==> config.mk <==
export PLATFORM = asap7
export DESIGN_NAME = pll_dyn_ctrl
export DESIGN_NICKNAME = d
export VERILOG_FILES = /design/src/rtl/pll_ctrl_pkg.sv /design/src/rtl/pll_dyn_ctrl_sync_2ff.sv /design/src/rtl/pll_dyn_ctrl.sv
export SDC_FILE = /design/constraint.sdc
export NUM_CORES = 1
export LEC_CHECK = 0
export ABC_CLOCK_PERIOD_IN_PS = 294
export BUFFER_PORTS_ARGS = -buffer_cell BUFx2_ASAP7_75t_R
export CAP_MARGIN = 20
export CORE_MARGIN = 0.5
export CORE_UTILIZATION = 33
export CORNER = BC
export DETAILED_ROUTE_END_ITERATION = 16
export GPL_TIMING_DRIVEN = 0
export PLACE_DENSITY = 0.49
export SETUP_SLACK_MARGIN = 30.0
export SLEW_MARGIN = 20
export SYNTH_ARGS = -nofsm -noshare
export SYNTH_HDL_FRONTEND = slang
export SYNTH_SLANG_ARGS = --single-unit
==> constraint.sdc <==
# times in ps, capacitances in fF
create_clock -name clk -period 294 [get_ports clk]
set_input_delay 29.4 -clock clk [delete_from_list [all_inputs] [get_ports clk]]
set_output_delay 29.4 -clock clk [all_outputs]
set_load 2 [all_outputs]
==> src/rtl/pll_ctrl_pkg.sv <==
// Shared definitions for the PLL dynamic reconfiguration controller.
//   state_e    : controller states
//   div_cfg_t  : one set of PLL divider selects (IDSEL / FBDSEL / ODSEL)
//   DIV_W      : width of each divider select
//   GATE_CYCLES: clock-gating hold time before a PLL reset
//   cnt_w()    : counter width for a cycle count, never below one bit
package pll_ctrl_pkg;

  localparam int DIV_W       = 6;
  localparam int GATE_CYCLES = 2;

  typedef enum logic [2:0] {
    RESET,
    WAIT_LOCK,
    RUN,
    GATE,
    FAULT
  } state_e;

  typedef struct packed {
    logic [DIV_W-1:0] idsel;
    logic [DIV_W-1:0] fbdsel;
    logic [DIV_W-1:0] odsel;
  } div_cfg_t;

  function automatic int cnt_w(input int n);
    return (n > 1) ? $clog2(n) : 1;
  endfunction

endpackage

==> src/rtl/pll_dyn_ctrl_sync_2ff.sv <==
// Two-flop synchronizer for a single asynchronous level signal.
//   clk   : destination clock
//   rst_n : asynchronous active-low reset, output resets to 0
//   d     : asynchronous input
//   q     : synchronized output, two cycles of latency
module sync_2ff (
  input  logic clk,
  input  logic rst_n,
  input  logic d,
  output logic q
);

  logic meta_q;
  logic sync_q;

  always_ff @(posedge clk or negedge rst_n) begin
    if (!rst_n) begin
      meta_q <= 1'b0;
      sync_q <= 1'b0;
    end else begin
      meta_q <= d;
      sync_q <= meta_q;
    end
  end

  assign q = sync_q;

endmodule

==> src/rtl/pll_dyn_ctrl.sv <==
// PLL dynamic reconfiguration controller: sequences PLL reset, waits for a
// stable lock, gates downstream clocks and applies new divider selects.
//   clk, rst_n                   : system clock, async active-low reset
//   cfg_req, cfg_*sel            : reconfiguration request and divider selects
//   cfg_ack, cfg_busy            : acceptance pulse, busy indication
//   pll_lock                     : raw PLL lock (asynchronous)
//   pll_reset, pll_*sel          : PLL reset and divider select drive
//   clk_en, locked, err          : downstream enable, lock status, retry fault
module pll_dyn_ctrl
  import pll_ctrl_pkg::*;
#(
  parameter int               RST_CYCLES   = 16,
  parameter int               LOCK_STABLE  = 1024,
  parameter int               LOCK_TIMEOUT = 65535,
  parameter int               MAX_RETRY    = 3,
  parameter logic [DIV_W-1:0] DEF_IDSEL    = '0,
  parameter logic [DIV_W-1:0] DEF_FBDSEL   = '0,
  parameter logic [DIV_W-1:0] DEF_ODSEL    = '0
) (
  input  logic             clk,
  input  logic             rst_n,
  input  logic             cfg_req,
  input  logic [DIV_W-1:0] cfg_idsel,
  input  logic [DIV_W-1:0] cfg_fbdsel,
  input  logic [DIV_W-1:0] cfg_odsel,
  output logic             cfg_ack,
  output logic             cfg_busy,
  input  logic             pll_lock,
  output logic             pll_reset,
  output logic [DIV_W-1:0] pll_idsel,
  output logic [DIV_W-1:0] pll_fbdsel,
  output logic [DIV_W-1:0] pll_odsel,
  output logic             clk_en,
  output logic             locked,
  output logic             err
);

  localparam int RST_W = cnt_w(RST_CYCLES);
  localparam int STB_W = cnt_w(LOCK_STABLE);
  localparam int TMO_W = cnt_w(LOCK_TIMEOUT);
  // The retry counter has to hold the value MAX_RETRY itself.
  localparam int RTY_W = cnt_w(MAX_RETRY + 1);

  localparam logic [RST_W-1:0] RST_LAST  = RST_W'(RST_CYCLES - 1);
  localparam logic [RST_W-1:0] GATE_LAST = RST_W'(GATE_CYCLES - 1);
  localparam logic [STB_W-1:0] STB_LAST  = STB_W'(LOCK_STABLE - 1);
  localparam logic [TMO_W-1:0] TMO_LAST  = TMO_W'(LOCK_TIMEOUT - 1);
  localparam logic [RTY_W-1:0] RTY_MAX   = RTY_W'(MAX_RETRY);
  localparam div_cfg_t         DEF_CFG   = '{DEF_IDSEL, DEF_FBDSEL, DEF_ODSEL};

  logic lock_s;

  state_e             state_q, state_d;
  logic [RST_W-1:0]   phase_cnt_q, phase_cnt_d;   // shared by RESET and GATE
  logic [STB_W-1:0]   stable_cnt_q, stable_cnt_d;
  logic [TMO_W-1:0]   timeout_cnt_q, timeout_cnt_d;
  logic [RTY_W-1:0]   retry_q, retry_d;
  div_cfg_t           shadow_q, shadow_d;
  div_cfg_t           div_q, div_d;
  logic               cfg_ack_q, cfg_ack_d;
  logic               locked_q, locked_d;
  logic               accept;

  sync_2ff u_lock_sync (
    .clk   (clk),
    .rst_n (rst_n),
    .d     (pll_lock),
    .q     (lock_s)
  );

  // State and datapath registers.
  always_ff @(posedge clk or negedge rst_n) begin
    if (!rst_n) begin
      state_q       <= RESET;
      phase_cnt_q   <= '0;
      stable_cnt_q  <= '0;
      timeout_cnt_q <= '0;
      retry_q       <= '0;
      shadow_q      <= DEF_CFG;
      div_q         <= DEF_CFG;
      cfg_ack_q     <= 1'b0;
      locked_q      <= 1'b0;
    end else begin
      state_q       <= state_d;
      phase_cnt_q   <= phase_cnt_d;
      stable_cnt_q  <= stable_cnt_d;
      timeout_cnt_q <= timeout_cnt_d;
      retry_q       <= retry_d;
      shadow_q      <= shadow_d;
      div_q         <= div_d;
      cfg_ack_q     <= cfg_ack_d;
      locked_q      <= locked_d;
    end
  end

  // Next-state logic. Lock completion is checked before timeout so it wins,
  // and cfg_req is checked before lock loss in RUN so it wins.
  always_comb begin
    state_d = state_q;
    case (state_q)
      RESET:     if (phase_cnt_q == RST_LAST) state_d = WAIT_LOCK;
      WAIT_LOCK: begin
        if (lock_s && (stable_cnt_q == STB_LAST)) begin
          state_d = RUN;
        end else if (timeout_cnt_q == TMO_LAST) begin
          state_d = (retry_q < RTY_MAX) ? RESET : FAULT;
        end
      end
      RUN: begin
        if (cfg_req)      state_d = GATE;
        else if (!lock_s) state_d = WAIT_LOCK;
      end
      GATE:      if (phase_cnt_q == GATE_LAST) state_d = RESET;
      FAULT:     if (cfg_req) state_d = GATE;
      default:   state_d = RESET;
    endcase
  end

  // Counters, shadow capture and divider update.
  always_comb begin
    phase_cnt_d   = phase_cnt_q;
    stable_cnt_d  = stable_cnt_q;
    timeout_cnt_d = timeout_cnt_q;
    retry_d       = retry_q;
    shadow_d      = shadow_q;
    div_d         = div_q;
    cfg_ack_d     = 1'b0;
    accept        = cfg_req && ((state_q == RUN) || (state_q == FAULT));

    // Every counter restarts from zero on any state change; all saturate.
    if (state_d != state_q) begin
      phase_cnt_d   = '0;
      stable_cnt_d  = '0;
      timeout_cnt_d = '0;
    end else begin
      if ((state_q == RESET) || (state_q == GATE)) begin
        if (phase_cnt_q != '1) phase_cnt_d = phase_cnt_q + 1'b1;
      end
      if (state_q == WAIT_LOCK) begin
        if (timeout_cnt_q != '1) timeout_cnt_d = timeout_cnt_q + 1'b1;
        if (!lock_s)                   stable_cnt_d = '0;
        else if (stable_cnt_q != '1)   stable_cnt_d = stable_cnt_q + 1'b1;
      end
    end

    if (accept) begin
      shadow_d  = '{cfg_idsel, cfg_fbdsel, cfg_odsel};
      cfg_ack_d = 1'b1;
      retry_d   = '0;
    end else if ((state_q == WAIT_LOCK) && (state_d == RESET)) begin
      if (retry_q != '1) retry_d = retry_q + 1'b1;
    end

    // Load on the edge entering RESET so new selects are visible on its
    // first cycle and frozen everywhere else.
    if ((state_d == RESET) && (state_q != RESET)) div_d = shadow_q;

    // Asserted one cycle after entering RUN; dropped with the exit edge.
    locked_d = (state_q == RUN) && (state_d == RUN);
  end

  // Outputs.
  always_comb begin
    pll_reset  = (state_q == RESET) || (state_q == FAULT);
    cfg_busy   = (state_q != RUN) && (state_q != FAULT);
    err        = (state_q == FAULT);
    cfg_ack    = cfg_ack_q;
    locked     = locked_q;
    clk_en     = locked_q;
    pll_idsel  = div_q.idsel;
    pll_fbdsel = div_q.fbdsel;
    pll_odsel  = div_q.odsel;
  end

endmodule

==> asap7_excerpts/config.mk <==
# From asap7/config.mk (excerpt)
# A value set with ?= is a default, which the design's own settings replace.
export DONT_USE_CELLS          = *x1p*_ASAP7* *xp*_ASAP7*
export DONT_USE_CELLS          += SDF* ICG*
export PLACE_DENSITY ?= 0.60
export MIN_ROUTING_LAYER       ?= M2
export MIN_CLK_ROUTING_LAYER   ?= M4
export MAX_ROUTING_LAYER       ?= M7
==> asap7_excerpts/tech.lef <==
# From asap7/lef/asap7_tech_1x_201209.lef (excerpt)
LAYER M2
  TYPE ROUTING ;
  DIRECTION HORIZONTAL ;
  WIDTH 0.018 ;
  PITCH 0.045 0.036 ;
END M2
LAYER M3
  TYPE ROUTING ;
  DIRECTION VERTICAL ;
  PITCH 0.036 ;
  WIDTH 0.018 ;
END M3
LAYER M4
  TYPE ROUTING ;
  DIRECTION HORIZONTAL ;
  PITCH 0.048 ;
  WIDTH 0.024 ;
END M4
LAYER M5
  TYPE ROUTING ;
  DIRECTION VERTICAL ;
  PITCH 0.048 ;
  WIDTH 0.024 ;
END M5
LAYER M6
  TYPE ROUTING ;
  DIRECTION HORIZONTAL ;
  PITCH 0.064 ;
  WIDTH 0.032 ;
END M6
LAYER M7
  TYPE ROUTING ;
  DIRECTION VERTICAL ;
  PITCH 0.064 ;
  WIDTH 0.032 ;
  TYPE ROUTING ;
  DIRECTION VERTICAL ;
END M7
# From asap7/lef/asap7sc7p5t_28_R_1x_220121a.lef (excerpt)
SITE asap7sc7p5t
  CLASS CORE ;
  SIZE 0.054 BY 0.270 ;
END asap7sc7p5t
==> asap7_excerpts/setRC.tcl <==
# From asap7/setRC.tcl (excerpt)
# Resistance in kohm and capacitance in fF, per um of wire. Final timing uses extracted values instead.
set_layer_rc -layer M2 -resistance 4.62311E-02 -capacitance 1.84542E-01
set_layer_rc -layer M3 -resistance 3.63251E-02 -capacitance 1.53955E-01
set_layer_rc -layer M4 -resistance 2.03083E-02 -capacitance 1.89434E-01
set_layer_rc -layer M5 -resistance 1.93005E-02 -capacitance 1.71593E-01
set_layer_rc -layer M6 -resistance 1.18619E-02 -capacitance 1.76146E-01
set_layer_rc -layer M7 -resistance 1.25311E-02 -capacitance 1.47030E-01
set_wire_rc -signal -resistance 3.23151E-02 -capacitance 1.73323E-01
set_wire_rc -clock -resistance 5.13971E-02 -capacitance 1.44549E-01
==> asap7_excerpts/cells.lib <==
/* Parts of the Liberty data used for synthesis and timing (excerpt, values as in the source). It
   holds, for a selection of cell families, the type with the most instances after synthesis of run
   1. Some cells of the worst setup path after synthesis of run 1 are included. Some of that path's
   arcs have their delay table, in full. Of an arc's conditions, only those that set its delay on
   the path are kept. All files have the units and conditions of the first. Everything else is left
   out. */
/* asap7/lib/NLDM/asap7sc7p5t_AO_RVT_FF_nldm_211120.lib.gz */
library (asap7sc7p5t_AO_RVT_FF_nldm_211120) {
  delay_model : table_lookup;
  capacitive_load_unit (1,ff);
  leakage_power_unit : "1pW";
  time_unit : "1ps";
  voltage_unit : "1V";
  nom_temperature : 0;
  nom_voltage : 0.77;
  operating_conditions (PVT_0P77V_0C) {
    process : 1;
    temperature : 0;
    voltage : 0.77;
  }
  lu_table_template (delay_template_7x7_x1) {
    variable_1 : input_net_transition;
    variable_2 : total_output_net_capacitance;
  }
  cell (AO211x2_ASAP7_75t_R) {
    area : 0.23328;
    pin (Y) {
      direction : output;
      function : "(A1 * A2) + (B) + (C)";
      timing () {
        related_pin : "A1";
        timing_sense : positive_unate;
        timing_type : combinational;
        cell_fall (delay_template_7x7_x1) {
          index_1 ("5, 10, 20, 40, 80, 160, 320");
          index_2 ("1.44, 2.88, 5.76, 11.52, 23.04, 46.08, 92.16");
          values ( \
            "16.9015, 19.3832, 23.5033, 30.7247, 44.3321, 71.1334, 124.593", \
            "17.8614, 20.3371, 24.451, 31.682, 45.3042, 72.1009, 125.564", \
            "19.4688, 21.9459, 26.0763, 33.2873, 46.9065, 73.6992, 127.159", \
            "21.7177, 24.2877, 28.4669, 35.824, 49.4817, 76.2777, 129.736", \
            "24.9376, 27.6412, 32.0045, 39.5036, 53.2851, 80.2526, 133.71", \
            "29.0339, 31.8945, 36.5357, 44.2833, 58.1722, 85.1353, 138.839", \
            "33.6751, 37.0489, 42.2028, 50.495, 64.7722, 91.6527, 145.299" \
          );
        }
      }
    }
    pin (A1) {
      direction : input;
      capacitance : 0.99904;
    }
    pin (A2) {
      direction : input;
      capacitance : 0.946684;
    }
    pin (B) {
      direction : input;
      capacitance : 0.903784;
    }
    pin (C) {
      direction : input;
      capacitance : 0.944065;
    }
  }
}
/* asap7/lib/NLDM/asap7sc7p5t_INVBUF_RVT_FF_nldm_220122.lib.gz */
library (asap7sc7p5t_INVBUF_RVT_FF_nldm_211120) {
  cell (INVx1_ASAP7_75t_R) {
    area : 0.04374;
    leakage_power () {
      value : 32.6162;
    }
    pin (Y) {
      direction : output;
      function : "!A";
    }
    pin (A) {
      direction : input;
      capacitance : 0.683716;
    }
  }
}
/* asap7/lib/NLDM/asap7sc7p5t_OA_RVT_FF_nldm_211120.lib.gz */
library (asap7sc7p5t_OA_RVT_FF_nldm_211120) {
  lu_table_template (delay_template_7x7_x1) {
    variable_1 : input_net_transition;
    variable_2 : total_output_net_capacitance;
  }
  cell (OA211x2_ASAP7_75t_R) {
    area : 0.11664;
    pin (Y) {
      direction : output;
      function : "(A1 * B * C) + (A2 * B * C)";
      timing () {
        related_pin : "B";
        timing_sense : positive_unate;
        timing_type : combinational;
        when : "(A1 * A2 * C)";
        cell_fall (delay_template_7x7_x1) {
          index_1 ("5, 10, 20, 40, 80, 160, 320");
          index_2 ("1.44, 2.88, 5.76, 11.52, 23.04, 46.08, 92.16");
          values ( \
            "25.5709, 28.4498, 33.0229, 40.6906, 54.6497, 81.6411, 135.344", \
            "27.1545, 30.0301, 34.6137, 42.2793, 56.2518, 83.2508, 136.919", \
            "30.2822, 33.1619, 37.7473, 45.4664, 59.4371, 86.4662, 140.152", \
            "37.2423, 40.0897, 44.6696, 52.339, 66.1468, 93.1346, 146.809", \
            "48.6831, 51.7503, 56.5542, 64.3494, 78.3568, 105.297, 158.872", \
            "65.2794, 68.6959, 73.9071, 82.1731, 96.3258, 123.216, 176.919", \
            "90.0987, 93.9446, 99.7867, 108.586, 123.282, 150.49, 204.032" \
          );
        }
      }
    }
    pin (A1) {
      direction : input;
      capacitance : 0.541166;
    }
    pin (A2) {
      direction : input;
      capacitance : 0.570419;
    }
    pin (B) {
      direction : input;
      capacitance : 0.437017;
    }
    pin (C) {
      direction : input;
      capacitance : 0.447261;
    }
  }
  cell (OA21x2_ASAP7_75t_R) {
    area : 0.10206;
    leakage_power () {
      value : 118.393;
    }
    pin (Y) {
      direction : output;
      function : "(A1 * B) + (A2 * B)";
    }
    pin (A1) {
      direction : input;
      capacitance : 0.618357;
    }
    pin (A2) {
      direction : input;
      capacitance : 0.64849;
    }
    pin (B) {
      direction : input;
      capacitance : 0.636321;
    }
  }
}
/* asap7/lib/NLDM/asap7sc7p5t_SIMPLE_RVT_FF_nldm_211120.lib.gz */
library (asap7sc7p5t_SIMPLE_RVT_FF_nldm_250407) {
  lu_table_template (delay_template_7x7) {
    variable_1 : input_net_transition;
    variable_2 : total_output_net_capacitance;
  }
  cell (AND3x1_ASAP7_75t_R) {
    area : 0.08748;
    cell_leakage_power : 64.4823;
    leakage_power () {
      value : 64.4823;
    }
    pin (Y) {
      direction : output;
      function : "(A * B * C)";
    }
    pin (A) {
      direction : input;
      capacitance : 0.653322;
    }
    pin (B) {
      direction : input;
      capacitance : 0.612447;
    }
    pin (C) {
      direction : input;
      capacitance : 0.645417;
    }
  }
  cell (OR4x1_ASAP7_75t_R) {
    area : 0.10206;
    cell_leakage_power : 68.2901;
    leakage_power () {
      value : 68.2901;
    }
    pin (Y) {
      direction : output;
      function : "(A) + (B) + (C) + (D)";
    }
    pin (A) {
      direction : input;
      capacitance : 0.65693;
    }
    pin (B) {
      direction : input;
      capacitance : 0.613645;
    }
    pin (C) {
      direction : input;
      capacitance : 0.612334;
    }
    pin (D) {
      direction : input;
      capacitance : 0.630443;
    }
  }
  cell (OR5x1_ASAP7_75t_R) {
    area : 0.11664;
    pin (Y) {
      direction : output;
      function : "(A) + (B) + (C) + (D) + (E)";
      timing () {
        related_pin : "D";
        timing_sense : positive_unate;
        timing_type : combinational;
        cell_fall (delay_template_7x7) {
          index_1 ("5, 10, 20, 40, 80, 160, 320");
          index_2 ("0.72, 1.44, 2.88, 5.76, 11.52, 23.04, 46.08");
          values ( \
            "31.0154, 34.1902, 39.3472, 47.8413, 62.5728, 89.858, 143.277", \
            "31.9488, 35.1254, 40.2692, 48.7728, 63.4906, 90.7866, 144.206", \
            "33.6021, 36.7786, 41.9195, 50.4247, 65.15, 92.4509, 145.871", \
            "36.3921, 39.5975, 44.7668, 53.2798, 68.0244, 95.3381, 148.739", \
            "40.2084, 43.5131, 48.8743, 57.6098, 72.5667, 99.9795, 153.383", \
            "46.3699, 49.8347, 55.3851, 64.3203, 79.5006, 107.21, 160.851", \
            "57.3596, 61.1592, 67.1435, 76.5934, 92.1576, 120.086, 173.673" \
          );
        }
      }
    }
    pin (A) {
      direction : input;
      capacitance : 0.56734;
    }
    pin (B) {
      direction : input;
      capacitance : 0.522478;
    }
    pin (C) {
      direction : input;
      capacitance : 0.520474;
    }
    pin (D) {
      direction : input;
      capacitance : 0.52088;
    }
    pin (E) {
      direction : input;
      capacitance : 0.561649;
    }
  }
}
/* asap7/lib/NLDM/asap7sc7p5t_SEQ_RVT_FF_nldm_220123.lib */
library (asap7sc7p5t_SEQ_RVT_FF_nldm_220123) {
  cell (DFFASRHQNx1_ASAP7_75t_R) {
    area : 0.37908;
    leakage_power () {
      value : 190.671;
    }
    pin (QN) {
      direction : output;
      function : "IQN";
    }
    pin (CLK) {
      direction : input;
      capacitance : 0.503152;
    }
    pin (D) {
      direction : input;
      capacitance : 0.623429;
    }
    pin (RESETN) {
      direction : input;
      capacitance : 0.802909;
    }
    pin (SETN) {
      direction : input;
      capacitance : 1.16446;
    }
    ff (IQN,IQNN) {
      clear : "!SETN";
      clocked_on : "CLK";
      next_state : "!D";
      preset : "!RESETN";
    }
  }
}
Word level (Yosys, flattened, before mapping)
Cells that the tools add are included.
{"block": "totals", "ff_bits": 75, "inputBits": 22, "output_inout_bits": 24, "wordCells": 82}
{"block": "classes", "addsub": 4, "magnitude_cmp": 1, "eq_ne": 17, "muxes": 23, "reduce_logical": 22}
{"operator": "16-bit two-way mux", "count": 3}
{"operator": "10-bit two-way mux", "count": 4}
{"operator": "3-bit two-way mux", "count": 8}
{"operator": "16-bit by 1-bit adder with 16-bit output (second input constant)", "count": 1}
{"operator": "16-bit == test (second input constant)", "count": 1}
{"operator": "16-bit inequality test (second input constant)", "count": 1}
{"operator": "3-bit one-hot mux with 5 select lines", "count": 1}
{"operator": "4-bit two-way mux", "count": 3}
{"operator": "2-bit nonzero test", "count": 6}
{"operator": "10-bit by 1-bit adder with 10-bit output (second input constant)", "count": 1}
{"operator": "10-bit == test (second input constant)", "count": 1}
{"operator": "10-bit inequality test (second input constant)", "count": 1}
{"operator": "3-bit by 2-bit == test with 1-bit output (second input constant)", "count": 3}
{"operator": "2-bit AND reduction", "count": 4}
{"operator": "1-bit logical AND", "count": 6}
{"operator": "3-bit zero test", "count": 2}
{"operator": "2-bit two-way mux", "count": 3}
{"operator": "3-bit inequality test (second input constant)", "count": 2}
{"operator": "4-bit by 1-bit adder with 4-bit output (second input constant)", "count": 1}
{"operator": "4-bit by 1-bit == test with 1-bit output (second input constant)", "count": 1}
{"operator": "4-bit == test (second input constant)", "count": 1}
{"operator": "4-bit inequality test (second input constant)", "count": 1}
{"operator": "3-bit by 1-bit == test with 1-bit output (second input constant)", "count": 1}
{"operator": "3-bit == test (second input constant)", "count": 1}
{"operator": "8 further kinds", "count": 10}

Logic depth before layout (Yosys ltp)
Gate-level depths: netlist of run 1.
{"block": "depth", "word_depth": 9, "depth_mapped": 10, "mapped_depth_nobuf": 6}

Hierarchy
A second synthesis of run 1 with hierarchy kept.
{"block": "hier_totals", "cells_unflattened": 384, "area_unflattened_um2": 56.760}
{"mod": "pll_dyn_ctrl", "n_inst": 1, "cells_per_inst": 379, "area_per_inst_um2": 55.812, "seq_area_each_um2": 27.673}
{"mod": "sync_2ff", "n_inst": 1, "cells_per_inst": 5, "area_per_inst_um2": 0.948, "seq_area_each_um2": 0.758}

Worst setup path after synthesis of run 1
OpenSTA, ideal clock, no wires.
{"block": "synth_timing", "path_kind": "register to register", "start": "register stable_cnt_q[3]", "end": "register retry_q[0]", "setup_ps": 6.0, "arrival_time_ps": 240.9, "required_ps": 288.0, "path_slack_ps": 47.1, "stages_incl_launch_ff": 7, "n_path_buf": 0, "period_less_slack_ps": 246.9, "path_cell_list": "DFFASRHQNx1 OR5x1 OR5x1 AND2x2 AO211x2 OR5x1 OA211x2"}
{"block": "synth_via", "elab_chain_len": 8}
{"element": "start, declared", "line": "pll_dyn_ctrl.sv:55", "text": "logic [STB_W-1:0] stable_cnt_q, stable_cnt_d;"}
{"element": "start signal, assigned", "line": "pll_dyn_ctrl.sv:86", "text": "stable_cnt_q <= stable_cnt_d;"}
{"element": "10-bit == test", "line": "pll_dyn_ctrl.sv:103", "text": "if (lock_s && (stable_cnt_q == STB_LAST)) begin"}
{"element": "1-bit logical AND", "line": "pll_dyn_ctrl.sv:103"}
{"element": "3-bit two-way mux", "line": "pll_dyn_ctrl.sv:103"}
{"element": "3-bit one-hot mux with 5 select lines", "line": "pll_dyn_ctrl.sv:100", "text": "case (state_q)"}
{"element": "3-bit zero test", "line": "pll_dyn_ctrl.sv:150", "text": "end else if ((state_q == WAIT_LOCK) && (state_d == RESET)) begin"}
{"element": "1-bit logical AND", "line": "pll_dyn_ctrl.sv:150"}
{"element": "2-bit nonzero test (no line)"}
{"element": "2-bit AND reduction (no line)"}
{"element": "end signal, assigned", "line": "pll_dyn_ctrl.sv:88", "text": "retry_q <= retry_d;"}
{"element": "end, declared", "line": "pll_dyn_ctrl.sv:57", "text": "logic [RTY_W-1:0] retry_q, retry_d;"}
Every way passes these cells.
A chain may end at the register's enable or synchronous reset.

Worst setup path after layout of run 1
{"block": "layout_timing", "start": "register stable_cnt_q[7]", "end": "register div_q, in the netlist pll_idsel[2]"}
{"block": "layout_via", "elab_chain_len": 6}
{"element": "10-bit == test", "line": "pll_dyn_ctrl.sv:103"}
{"element": "1-bit logical AND", "line": "pll_dyn_ctrl.sv:103"}
{"element": "3-bit two-way mux", "line": "pll_dyn_ctrl.sv:103"}
{"element": "3-bit one-hot mux with 5 select lines", "line": "pll_dyn_ctrl.sv:100"}
{"element": "3-bit zero test", "line": "pll_dyn_ctrl.sv:156", "text": "if ((state_d == RESET) && (state_q != RESET)) div_d = shadow_q;"}
{"element": "1-bit logical AND", "line": "pll_dyn_ctrl.sv:156"}
{"element": "end signal, assigned", "line": "pll_dyn_ctrl.sv:90", "text": "div_q <= div_d;"}
{"element": "end, declared", "line": "pll_dyn_ctrl.sv:59", "text": "div_cfg_t div_q, div_d;"}
Every way passes these cells.

Use of the excerpt's cells after synthesis of run 1
{"cell": "DFFASRHQNx1", "count": 75, "total_area_um2": 28.431}
{"cell": "INVx1", "count": 58, "total_area_um2": 2.537}
{"cell": "AND3x1", "count": 43, "total_area_um2": 3.762}
{"cell": "OA21x2", "count": 31, "total_area_um2": 3.164}
{"cell": "OR4x1", "count": 27, "total_area_um2": 2.756}
{"cell": "OA211x2", "count": 8, "total_area_um2": 0.933}
{"cell": "OR5x1", "count": 7, "total_area_um2": 0.816}
{"cell": "AO211x2", "count": 1, "total_area_um2": 0.233}
{"cell": "other types (20)", "count": 131, "total_area_um2": 12.466}
{"cell": "total", "count": 381, "total_area_um2": 55.098}

Cell delays on the worst setup path before layout of run 1
OpenSTA, ideal clock, no wires.
{"block": "synth_launch", "path_kind": "register to register", "launch_clock_arrival_ps": 0.0}
{"cell": "DFFASRHQNx1", "pins": "CLK -> QN", "edges": "rise -> fall", "input_transition_ps": 0.0, "fanout": 6, "load_fF": 4.53, "arc_delay_ps": 50.7}
{"cell": "OR5x1", "pins": "A -> Y", "edges": "fall -> fall", "input_transition_ps": 34.6, "fanout": 4, "load_fF": 2.92, "arc_delay_ps": 40.5}
{"cell": "OR5x1", "pins": "E -> Y", "edges": "fall -> fall", "input_transition_ps": 23.1, "fanout": 4, "load_fF": 2.87, "arc_delay_ps": 42.4}
{"cell": "AND2x2", "pins": "B -> Y", "edges": "fall -> fall", "input_transition_ps": 22.7, "fanout": 3, "load_fF": 2.29, "arc_delay_ps": 20.8}
{"cell": "AO211x2", "pins": "A1 -> Y", "edges": "fall -> fall", "input_transition_ps": 9.5, "fanout": 4, "load_fF": 4.68, "arc_delay_ps": 22.8}
{"cell": "OR5x1", "pins": "D -> Y", "edges": "fall -> fall", "input_transition_ps": 15.7, "fanout": 2, "load_fF": 1.52, "arc_delay_ps": 36.4}
{"cell": "OA211x2", "pins": "B -> Y", "edges": "fall -> fall", "input_transition_ps": 15.7, "fanout": 1, "load_fF": 0.62, "arc_delay_ps": 27.3}
{"block": "synth_capture", "arrival_time_ps": 240.9, "required_ps": 288.0, "path_slack_ps": 47.1}

==> results of run 1 <==
-- metal layers --
layer / vias up / share of wire, % / GRT usage [%]
M6: 0 / 0 / 0
M2: 2248 / 41 / 16.7
M3: 168 / 50 / 14.4
M5: 0 / 2.8 / 2.91
M7: - / 0 / 0
M4: 35 / 6.1 / 1.87
M1: 1541 / - / -
-- cells in the mapped netlist --
cell,number
BUFx3,5
DFFASRHQNx1,75
AO32x1,1
XNOR2x2,1
AND4x1,1
NAND2x1,12
AOI22x1,1
XOR2x2,5
OA211x2,8
OR4x1,27
AO21x1,21
OR3x1,17
AO211x2,1
AO22x2,1
AO221x1,1
OA21x2,31
NOR2x1,13
AND2x2,15
NOR3x1,2
NOR3x2,1
OR5x1,7
TIEHIx1,1
INVx1,58
AOI21x1,1
BUFx2,19
OR2x2,3
OAI21x1,10
AND3x1,43
-- worst max-delay path: stages (launching register included) --
cell	delay [ps]
DFFASRHQNx1	47
OR5x1	44
OR5x1	43
AND2x2	23
AO211x2	24
NOR3x2	19
BUFx4f	23
OA21x2	18
-- area by class of cell --
| class | count | area, sq um | area share (%) |
|---|---|---|---|
| flip-flops and latches | 75 | 28.4 | 40.9 |
| repair buffers | 77 | 6.27 | 9.01 |
| inverters | 58 | 2.55 | 3.67 |
| tie cells | 75 | 3.28 | 4.71 |
| clock inverters | 2 | 0.204 | 0.293 |
| plain buffers | 24 | 2.08 | 3.00 |
| multi-input cells | 223 | 22.4 | 32.2 |
| clock buffers | 13 | 1.63 | 2.35 |
| well taps | 94 | 2.74 | 3.94 |
-- what timing repair did --
item | CTS | global route
setup buffers | 6 | 5
setup endpoints to repair | 24 | 22
resized for setup | 8 | 6
pin swaps | 0 | 1
hold buffers | 11 | 9
hold endpoints to repair | 21 | 9
-- registers in the layout, indices dropped and copies added, names as in the netlist, 3 cells and up --
name / flops
pll_odsel: 6
pll_idsel: 6
shadow_q: 18
timeout_cnt_q: 16
phase_cnt_q: 4
state_q: 3
stable_cnt_q: 10
pll_fbdsel: 6
-- worst min path at each step --
stage            startpoint                           end  slack (ps)  cells after the start
2_1_floorplan         rst_n             cfg_ack$_DFF_PN0_          12                      0
3_3_place_gp       pll_lock  u_lock_sync.meta_q$_DFF_PN0_          30                      1
3_5_place_dp       pll_lock  u_lock_sync.meta_q$_DFF_PN0_          31                      1
4_1_cts        cfg_odsel[3]       shadow_q[3]$_DFFE_PN0P_       0.001                      3
5_1_grt        cfg_odsel[5]       shadow_q[5]$_DFFE_PN0P_         0.7                      3
6_report       cfg_odsel[1]       shadow_q[1]$_DFFE_PN0P_           3                      3
-- power breakdown --
| group | switching, mW | internal, mW | total [mW] |
|---|---|---|---|
| Sequential | 0.00572 | 0.231 | 0.236 |
| Clock | 0.140 | 0.144 | 0.283 |
| Combinational | 0.0392 | 0.0360 | 0.0753 |
-- cell families after synthesis --
family	synth area share, %
flops	51.6
other cells	0.0794
compound gates	14.5
simple gates	24.1
xor+xnor	1.75
buf+inv	7.91
-- per-stage QoR --
step	setup WS, ps	std cells
2_1_floorplan	47.1	455
3_3_place_gp	27.1	593
3_5_place_dp	27.5	595
4_1_cts	29.6	627
5_1_grt	29.9	641
6_report	37.2	641
==> metrics.md, run 1 <==
| Metric | Value |
|---|---|
| Setup Skew | 3.01 ps |
| Final-report setup violation count | 0 |
| Top cells by area, synth | DFFASRHQNx1 52%, AND3x1 6.8%, OA21x2 5.7%, OR4x1 5.0%, INVx1 4.6% |
| Seq cells post-synth | 75 |
| Via count of the routed design | about 4000 |
| F_max | 3890 MHz |
| Critical R2R Launch | stable_cnt_q[7]$_DFFE_PN0P_ |
| Setup TNS Final | 0 ps |
| Fin. max-slew vios | 0 |
| Worst r2r path cells | 7 |
| Worst reg2reg endpoint | pll_idsel[2]$_DFFE_PN0P_ |
| Later-pin clock latency in the skew report | 47 ps |
| TritonRoute pass-1 iters | 2 |
| Worst EP required | 329 ps |
| Die area | slightly below 200 sq um |
| DP HPWL | 759 microns |
| Routed M2 length | about 460 microns |
| Ant. Diodes | 0 |
| Worst Setup SP | stable_cnt_q[7]$_DFFE_PN0P_ |
| WL/cell | 1.73 microns |
| Drt total wl | 1110 microns |
| Row count | 47 |
| Final Hold Vio Count | 0 |
| Final instance area | 69.6 sq um |
| Max Cap Viol | 0 |
| Total global routing overflow | 0 |
| Worst-path clk slew | 18 ps |
| Total Routing Usage GR | 7.31% |
| DRC | 0 |
| Min Hold Slack | around 3.3 ps |
| Post-DR vias/cell | between 6 and 7 |
| Pwr Density | 8550 mW/mm^2 |
| M3 Wirelength | 549 microns |
| Starting density of the core | 33.8% |
| Fillers | 864 |
| Unrepaired setup endpoints after global routing | false |
| CP Data Arrival Time | 291 ps |
| Syn_area_per_cell | 0.145 sq um |
| YS warnings | 1 |
| Fin crit period | 257 ps |
| Commonest non-fill, non-tap cell in the layout | BUFx2 |
| DP Area | 64.9 sq um |
| Core Util, Final | 42.7% |
| Outcome | finished clean |
| Root Driver | BUFx4 |
| H-tree lvl count | 3 |
| Least-Margin Pin Slew | 53.6 ps |
| Period utilisation layout | 87.4% |
| Share of cells above drive strength 1 | between 30% and 40% |
| CP max FO | 10 |
| PortBufs | 44 |
| Slew headroom | 83.2% |
| Commonest non-fill, non-tap cells in the layout | 78 x BUFx2, 75 x DFFASRHQNx1, 75 x TIEHIx1 |
| Largest net degree at the start of global routing | 34 |
| Flop2flop setup slack | 37 ps |
| Mapped Cells | 381 |
| DIE HEIGHT | 13.9 microns |
| Synth unique cells | 28 |
| Final #Nets | 565 |
| Vias in the first global route | between 3000 and 4000 |
| HP Class | in -> reg |
| Total power | 0.595 mW |
| Die X | 13.9 microns |
| Core Area | between 150 and 200 sq um |
| Critical path class | reg -> reg |
| CTS Sinks | between 70 and 80 |
| End point of the critical path | pll_idsel[2]$_DFFE_PN0P_ |
| Cell taking the most area after synthesis | DFFASRHQNx1 |
| Lkg Pwr | roughly 37 nW |
| CTS buffer count | 9 |
| Netlist Area Pre-Place | 55.1 sq um |
| I/O pins | 46 |
| Global placer's final weighted congestion | between 0.5 and 0.6 |
| CP Launch Type | flip-flop |
| Peak VDD IR | about 3000 uV |
| Initial DRC count | between 90 and 100 |
| Area share of the largest cell type after synthesis | between 50% and 60% |
| CTS tree | done |
| Area Overhead vs Synth | 26.3% |
| Register area share after synthesis | 51.6% |
| First-pass GRT wire length | 1790 microns |
| Routed wl M4 | 68 microns |
| DRT antenna net count | 0 |
| Bufs on Longest Clock Path | 2 |
| Worst setup EP type | flip-flop |
(Power assumes the default switching activity.)
==> inputs of run 2 (changes only) <==
--- a/config.mk
+++ b/config.mk
@@ -14,3 +14,2 @@
 export DETAILED_ROUTE_END_ITERATION = 16
-export GPL_TIMING_DRIVEN = 0
 export PLACE_DENSITY = 0.49
@@ -20,2 +19,4 @@
 export SYNTH_HDL_FRONTEND = slang
+export SYNTH_HIERARCHICAL = 1
+export SYNTH_MINIMUM_KEEP_SIZE = 0
 export SYNTH_SLANG_ARGS = --single-unit
--- a/constraint.sdc
+++ b/constraint.sdc
@@ -4,2 +4,2 @@
 set_output_delay 29.4 -clock clk [all_outputs]
-set_load 2 [all_outputs]
+set_load 0.5 [all_outputs]
==> run 2 against run 1 <==
The run now ends with hold timing unresolved. Setup slack lost 3.0 ps. First-iteration DRC count grew 56%. Die area grew 2.8%. Register-to-register slack lost 3 ps. Final cell count shrank 1.7%. Synthesized area grew 3.0%. Highest routed layer unchanged.
==> metrics.md, run 2 <==
| Metric | Value |
|---|---|
| Setup TNS Final | 0 ps |
| Worst Setup SP | stable_cnt_q[1]$_DFFE_PN0P_ |
| Largest Register | shadow_q |
| WP depth | 8 |
| Top cells by area, synth | DFFASRHQNx1 50%, AO21x1 6.5%, AND3x1 5.7%, AND4x1 4.5%, AOI21x1 4.3% |
| Synth Flop Type | DFFASRHQNx1 |
| PortBufs | 45 |
| Worst-path clk slew | 19 ps |
| CP max FO | 22 |
| CP Data Arrival Time | 294 ps |
| CTS Sinks | 75 |
| DP Area | 64.6 sq um |
| Row count | 48 |
| Root Driver | BUFx4 |
| Crit path largest cell delay | 52 ps |
| Crit-path cells | OR5x1, NOR2x1, AO21x1, OA211x2, BUFx6f, NAND3x2, BUFx3, AOI21x1 |
| Initial DRC count | 142 |
| Core Area | 169 sq um |
| DP HPWL | approximately 740 microns |
| Async SR Flop Fraction | 100% |
| Slowest CP cell | DFFASRHQNx1 |
| Least-Margin Pin Slew | 131 ps |
| Critical path class | reg -> reg |
| Register area share after synthesis | 50.1% |
| Share of cells above drive strength 1 | a little over a quarter |
| Seq cells post-synth | 75 |
| Largest register FFs | 18 |
| CTS buffer count | 9 |
| Post-DR vias/cell | 6.40 |
| I/O pins | 46 |
| Final cell count without fillers | 630 |
| Unrepaired setup endpoints after global routing | false |
| Global placer's final weighted congestion | 0.566 |
| Max Cap Viol | 0 |
| Vias in the first global route | 3695 |
| Min Hold Slack | -0.836 ps |
| Failing checks | hold timing |
| Die area | 199 sq um |
| Worst r2r path cells | 8 |
| Bufs on Longest Clock Path | 2 |
| Lkg Pwr | 34.4 nW |
| HP Class | in -> async |
| CTS tree | done |
| Syn_area_per_cell | 0.148 sq um |
| Peak VDD IR | 2320 uV |
| Total global routing overflow | 0 |
| Most common library cells after synthesis | 75 x DFFASRHQNx1, 47 x INVx1, 42 x AO21x1 |
| Final Hold Vio Count | 2 |
| Worst EP required | about 330 ps |
| WL/cell | 1.81 microns |
| Final-report setup violation count | 0 |
| Later-pin clock latency in the skew report | between 40 and 50 ps |
| Fin crit period | 260 ps |
| Mapped Cells | 384 |
| TritonRoute pass-1 iters | 4 |
| Total Routing Usage GR | 7.10% |
| Starting density of the core | approximately a third |
| Final instance area | 68.8 sq um |
| Inst Count DP | 585 |
| DRC | 0 |
| Fin. max-slew vios | 0 |
| Area share of the largest cell type after synthesis | around half |
| Largest net degree at the start of global routing | 39 |
| Top-count cell post-synth | DFFASRHQNx1 |
| Outcome | finished with violations |
| Top Registers | shadow_q (18), timeout_cnt_q (16), stable_cnt_q (10) |
| Buf/Inv on CP | 2 |
| Commonest non-fill, non-tap cells in the layout | 75 x DFFASRHQNx1, 75 x TIEHIx1, 67 x BUFx2 |
| Die X | 14.1 microns |
| CP top delay family | simple AND/OR/NAND/NOR gates |
| Via count of the routed design | 4030 |
| Synth unique cells | 37 |
| Ant. Diodes | 0 |
| DRT antenna net count | 0 |
| Pwr Density | 9270 mW/mm^2 |
| End point of the critical path | pll_odsel[1]$_DFFE_PN0P_ |
| DIE HEIGHT | 14.1 microns |
| First-pass GRT wire length | between 1500 and 2000 microns |
| Critical R2R Launch | stable_cnt_q[1]$_DFFE_PN0P_ |
| Fillers | 889 |
| Period utilisation layout | 88.4% |
| DP Worst Slack | 34.4 ps |
| Setup Skew | 3.11 ps |
| Slew headroom | about three fifths |
| CP Launch Type | flip-flop |
| Area Overhead vs Synth | 21.2% |
| Drt total wl | 1140 microns |
| Worst setup EP type | flip-flop |
| F_max | 3850 MHz |
| YS warnings | 33 |
| Worst reg2reg endpoint | pll_odsel[1]$_DFFE_PN0P_ |
| Netlist Area Pre-Place | 56.8 sq um |
| Cell taking the most area after synthesis | DFFASRHQNx1 |
| Flop2flop setup slack | 34 ps |
| Worst setup margin | 34.1 ps |
| H-tree lvl count | 3 |
| Final #Nets | 551 |
run 2: changes by cell type after synthesis, moves of 11 or more:
cell / delta
AO21x1: +21
AOI21x1: +20
NOR2x1: +14
OA21x2: -27
OR4x1: -12
INVx1: -11
AND4x1: +24
run 2: final cells by class:
cell class              count  area [sq um]  area share, %
clock buffers              11          1.33           1.93
clock inverters             5         0.423          0.615
inverters                  52          2.41           3.50
multi-input cells         234          23.9           34.7
flip-flops and latches     75          28.4           41.3
well taps                  96          2.80           4.07
tie cells                  75          3.28           4.77
repair buffers             82          6.25           9.09
run 2: how the worst min path moves through the flow:
| stage | from | end | slack (ps) |
|---|---|---|---|
| final | rst_n | timeout_cnt_q[0]$_DFFE_PN0P_ | -0.8 |
| after detailed placement | pll_lock | u_lock_sync/meta_q$_DFF_PN0_ | 31 |
| after global placement | pll_lock | u_lock_sync/meta_q$_DFF_PN0_ | 30 |
| after floorplan | rst_n | cfg_ack$_DFF_PN0_ | 12 |
| after global routing | cfg_idsel[1] | shadow_q[13]$_DFFE_PN0P_ | 0.9 |
| after CTS | pll_lock | u_lock_sync/meta_q$_DFF_PN0_ | 0.6 |
run 2: cells by family after synthesis:
logic type / synth area share (%)
XOR/XNOR: 2.83
buffers and inverters: 8.40
other: 0.154
flip-flops: 50.1
AO/OA/AOI/OAI: 15.2
AND/OR/NAND/NOR: 23.4
run 2: power by group:
group | total (mW) | switching, mW | internal (mW)
registers | 0.303 | 0.0113 | 0.292
clock network | 0.268 | 0.146 | 0.122
logic | 0.0661 | 0.0348 | 0.0312
run 2: worst reg2reg max path, stage delays in order (launching register included):
cell and delay (ps):
DFFASRHQNx1 52, OR5x1 43, NOR2x1 19, AO21x1 23, OA211x2 33, BUFx6f 25, NAND3x2 12, BUFx3 25
AOI21x1 15
run 2: what timing repair did:
item                       in CTS  in global routing
setup endpoints to repair       0                 41
hold buffers                   20                  2
hold endpoints to repair       19                  2
resized for setup               0                  4
setup buffers                   0                  5
run 2: layer usage:
layer	up-vias	GRT usage (%)	routed length (microns)
M7	-	0	0
M6	0	0	0
M5	0	2.74	41
M4	47	1.66	66
M3	174	13.9	536
M2	2275	16.6	496
M1	1534	-	-
run 2: metrics by stage:
stage	power (mW)	util (%)	hold slack (ps)
after floorplan	0.345	-	12.5
after global placement	0.370	38.1	30.4
after detailed placement	0.371	38.1	30.6
after CTS	0.643	40.0	0.599
after global routing	0.660	40.6	0.880
final	0.638	40.6	-0.836
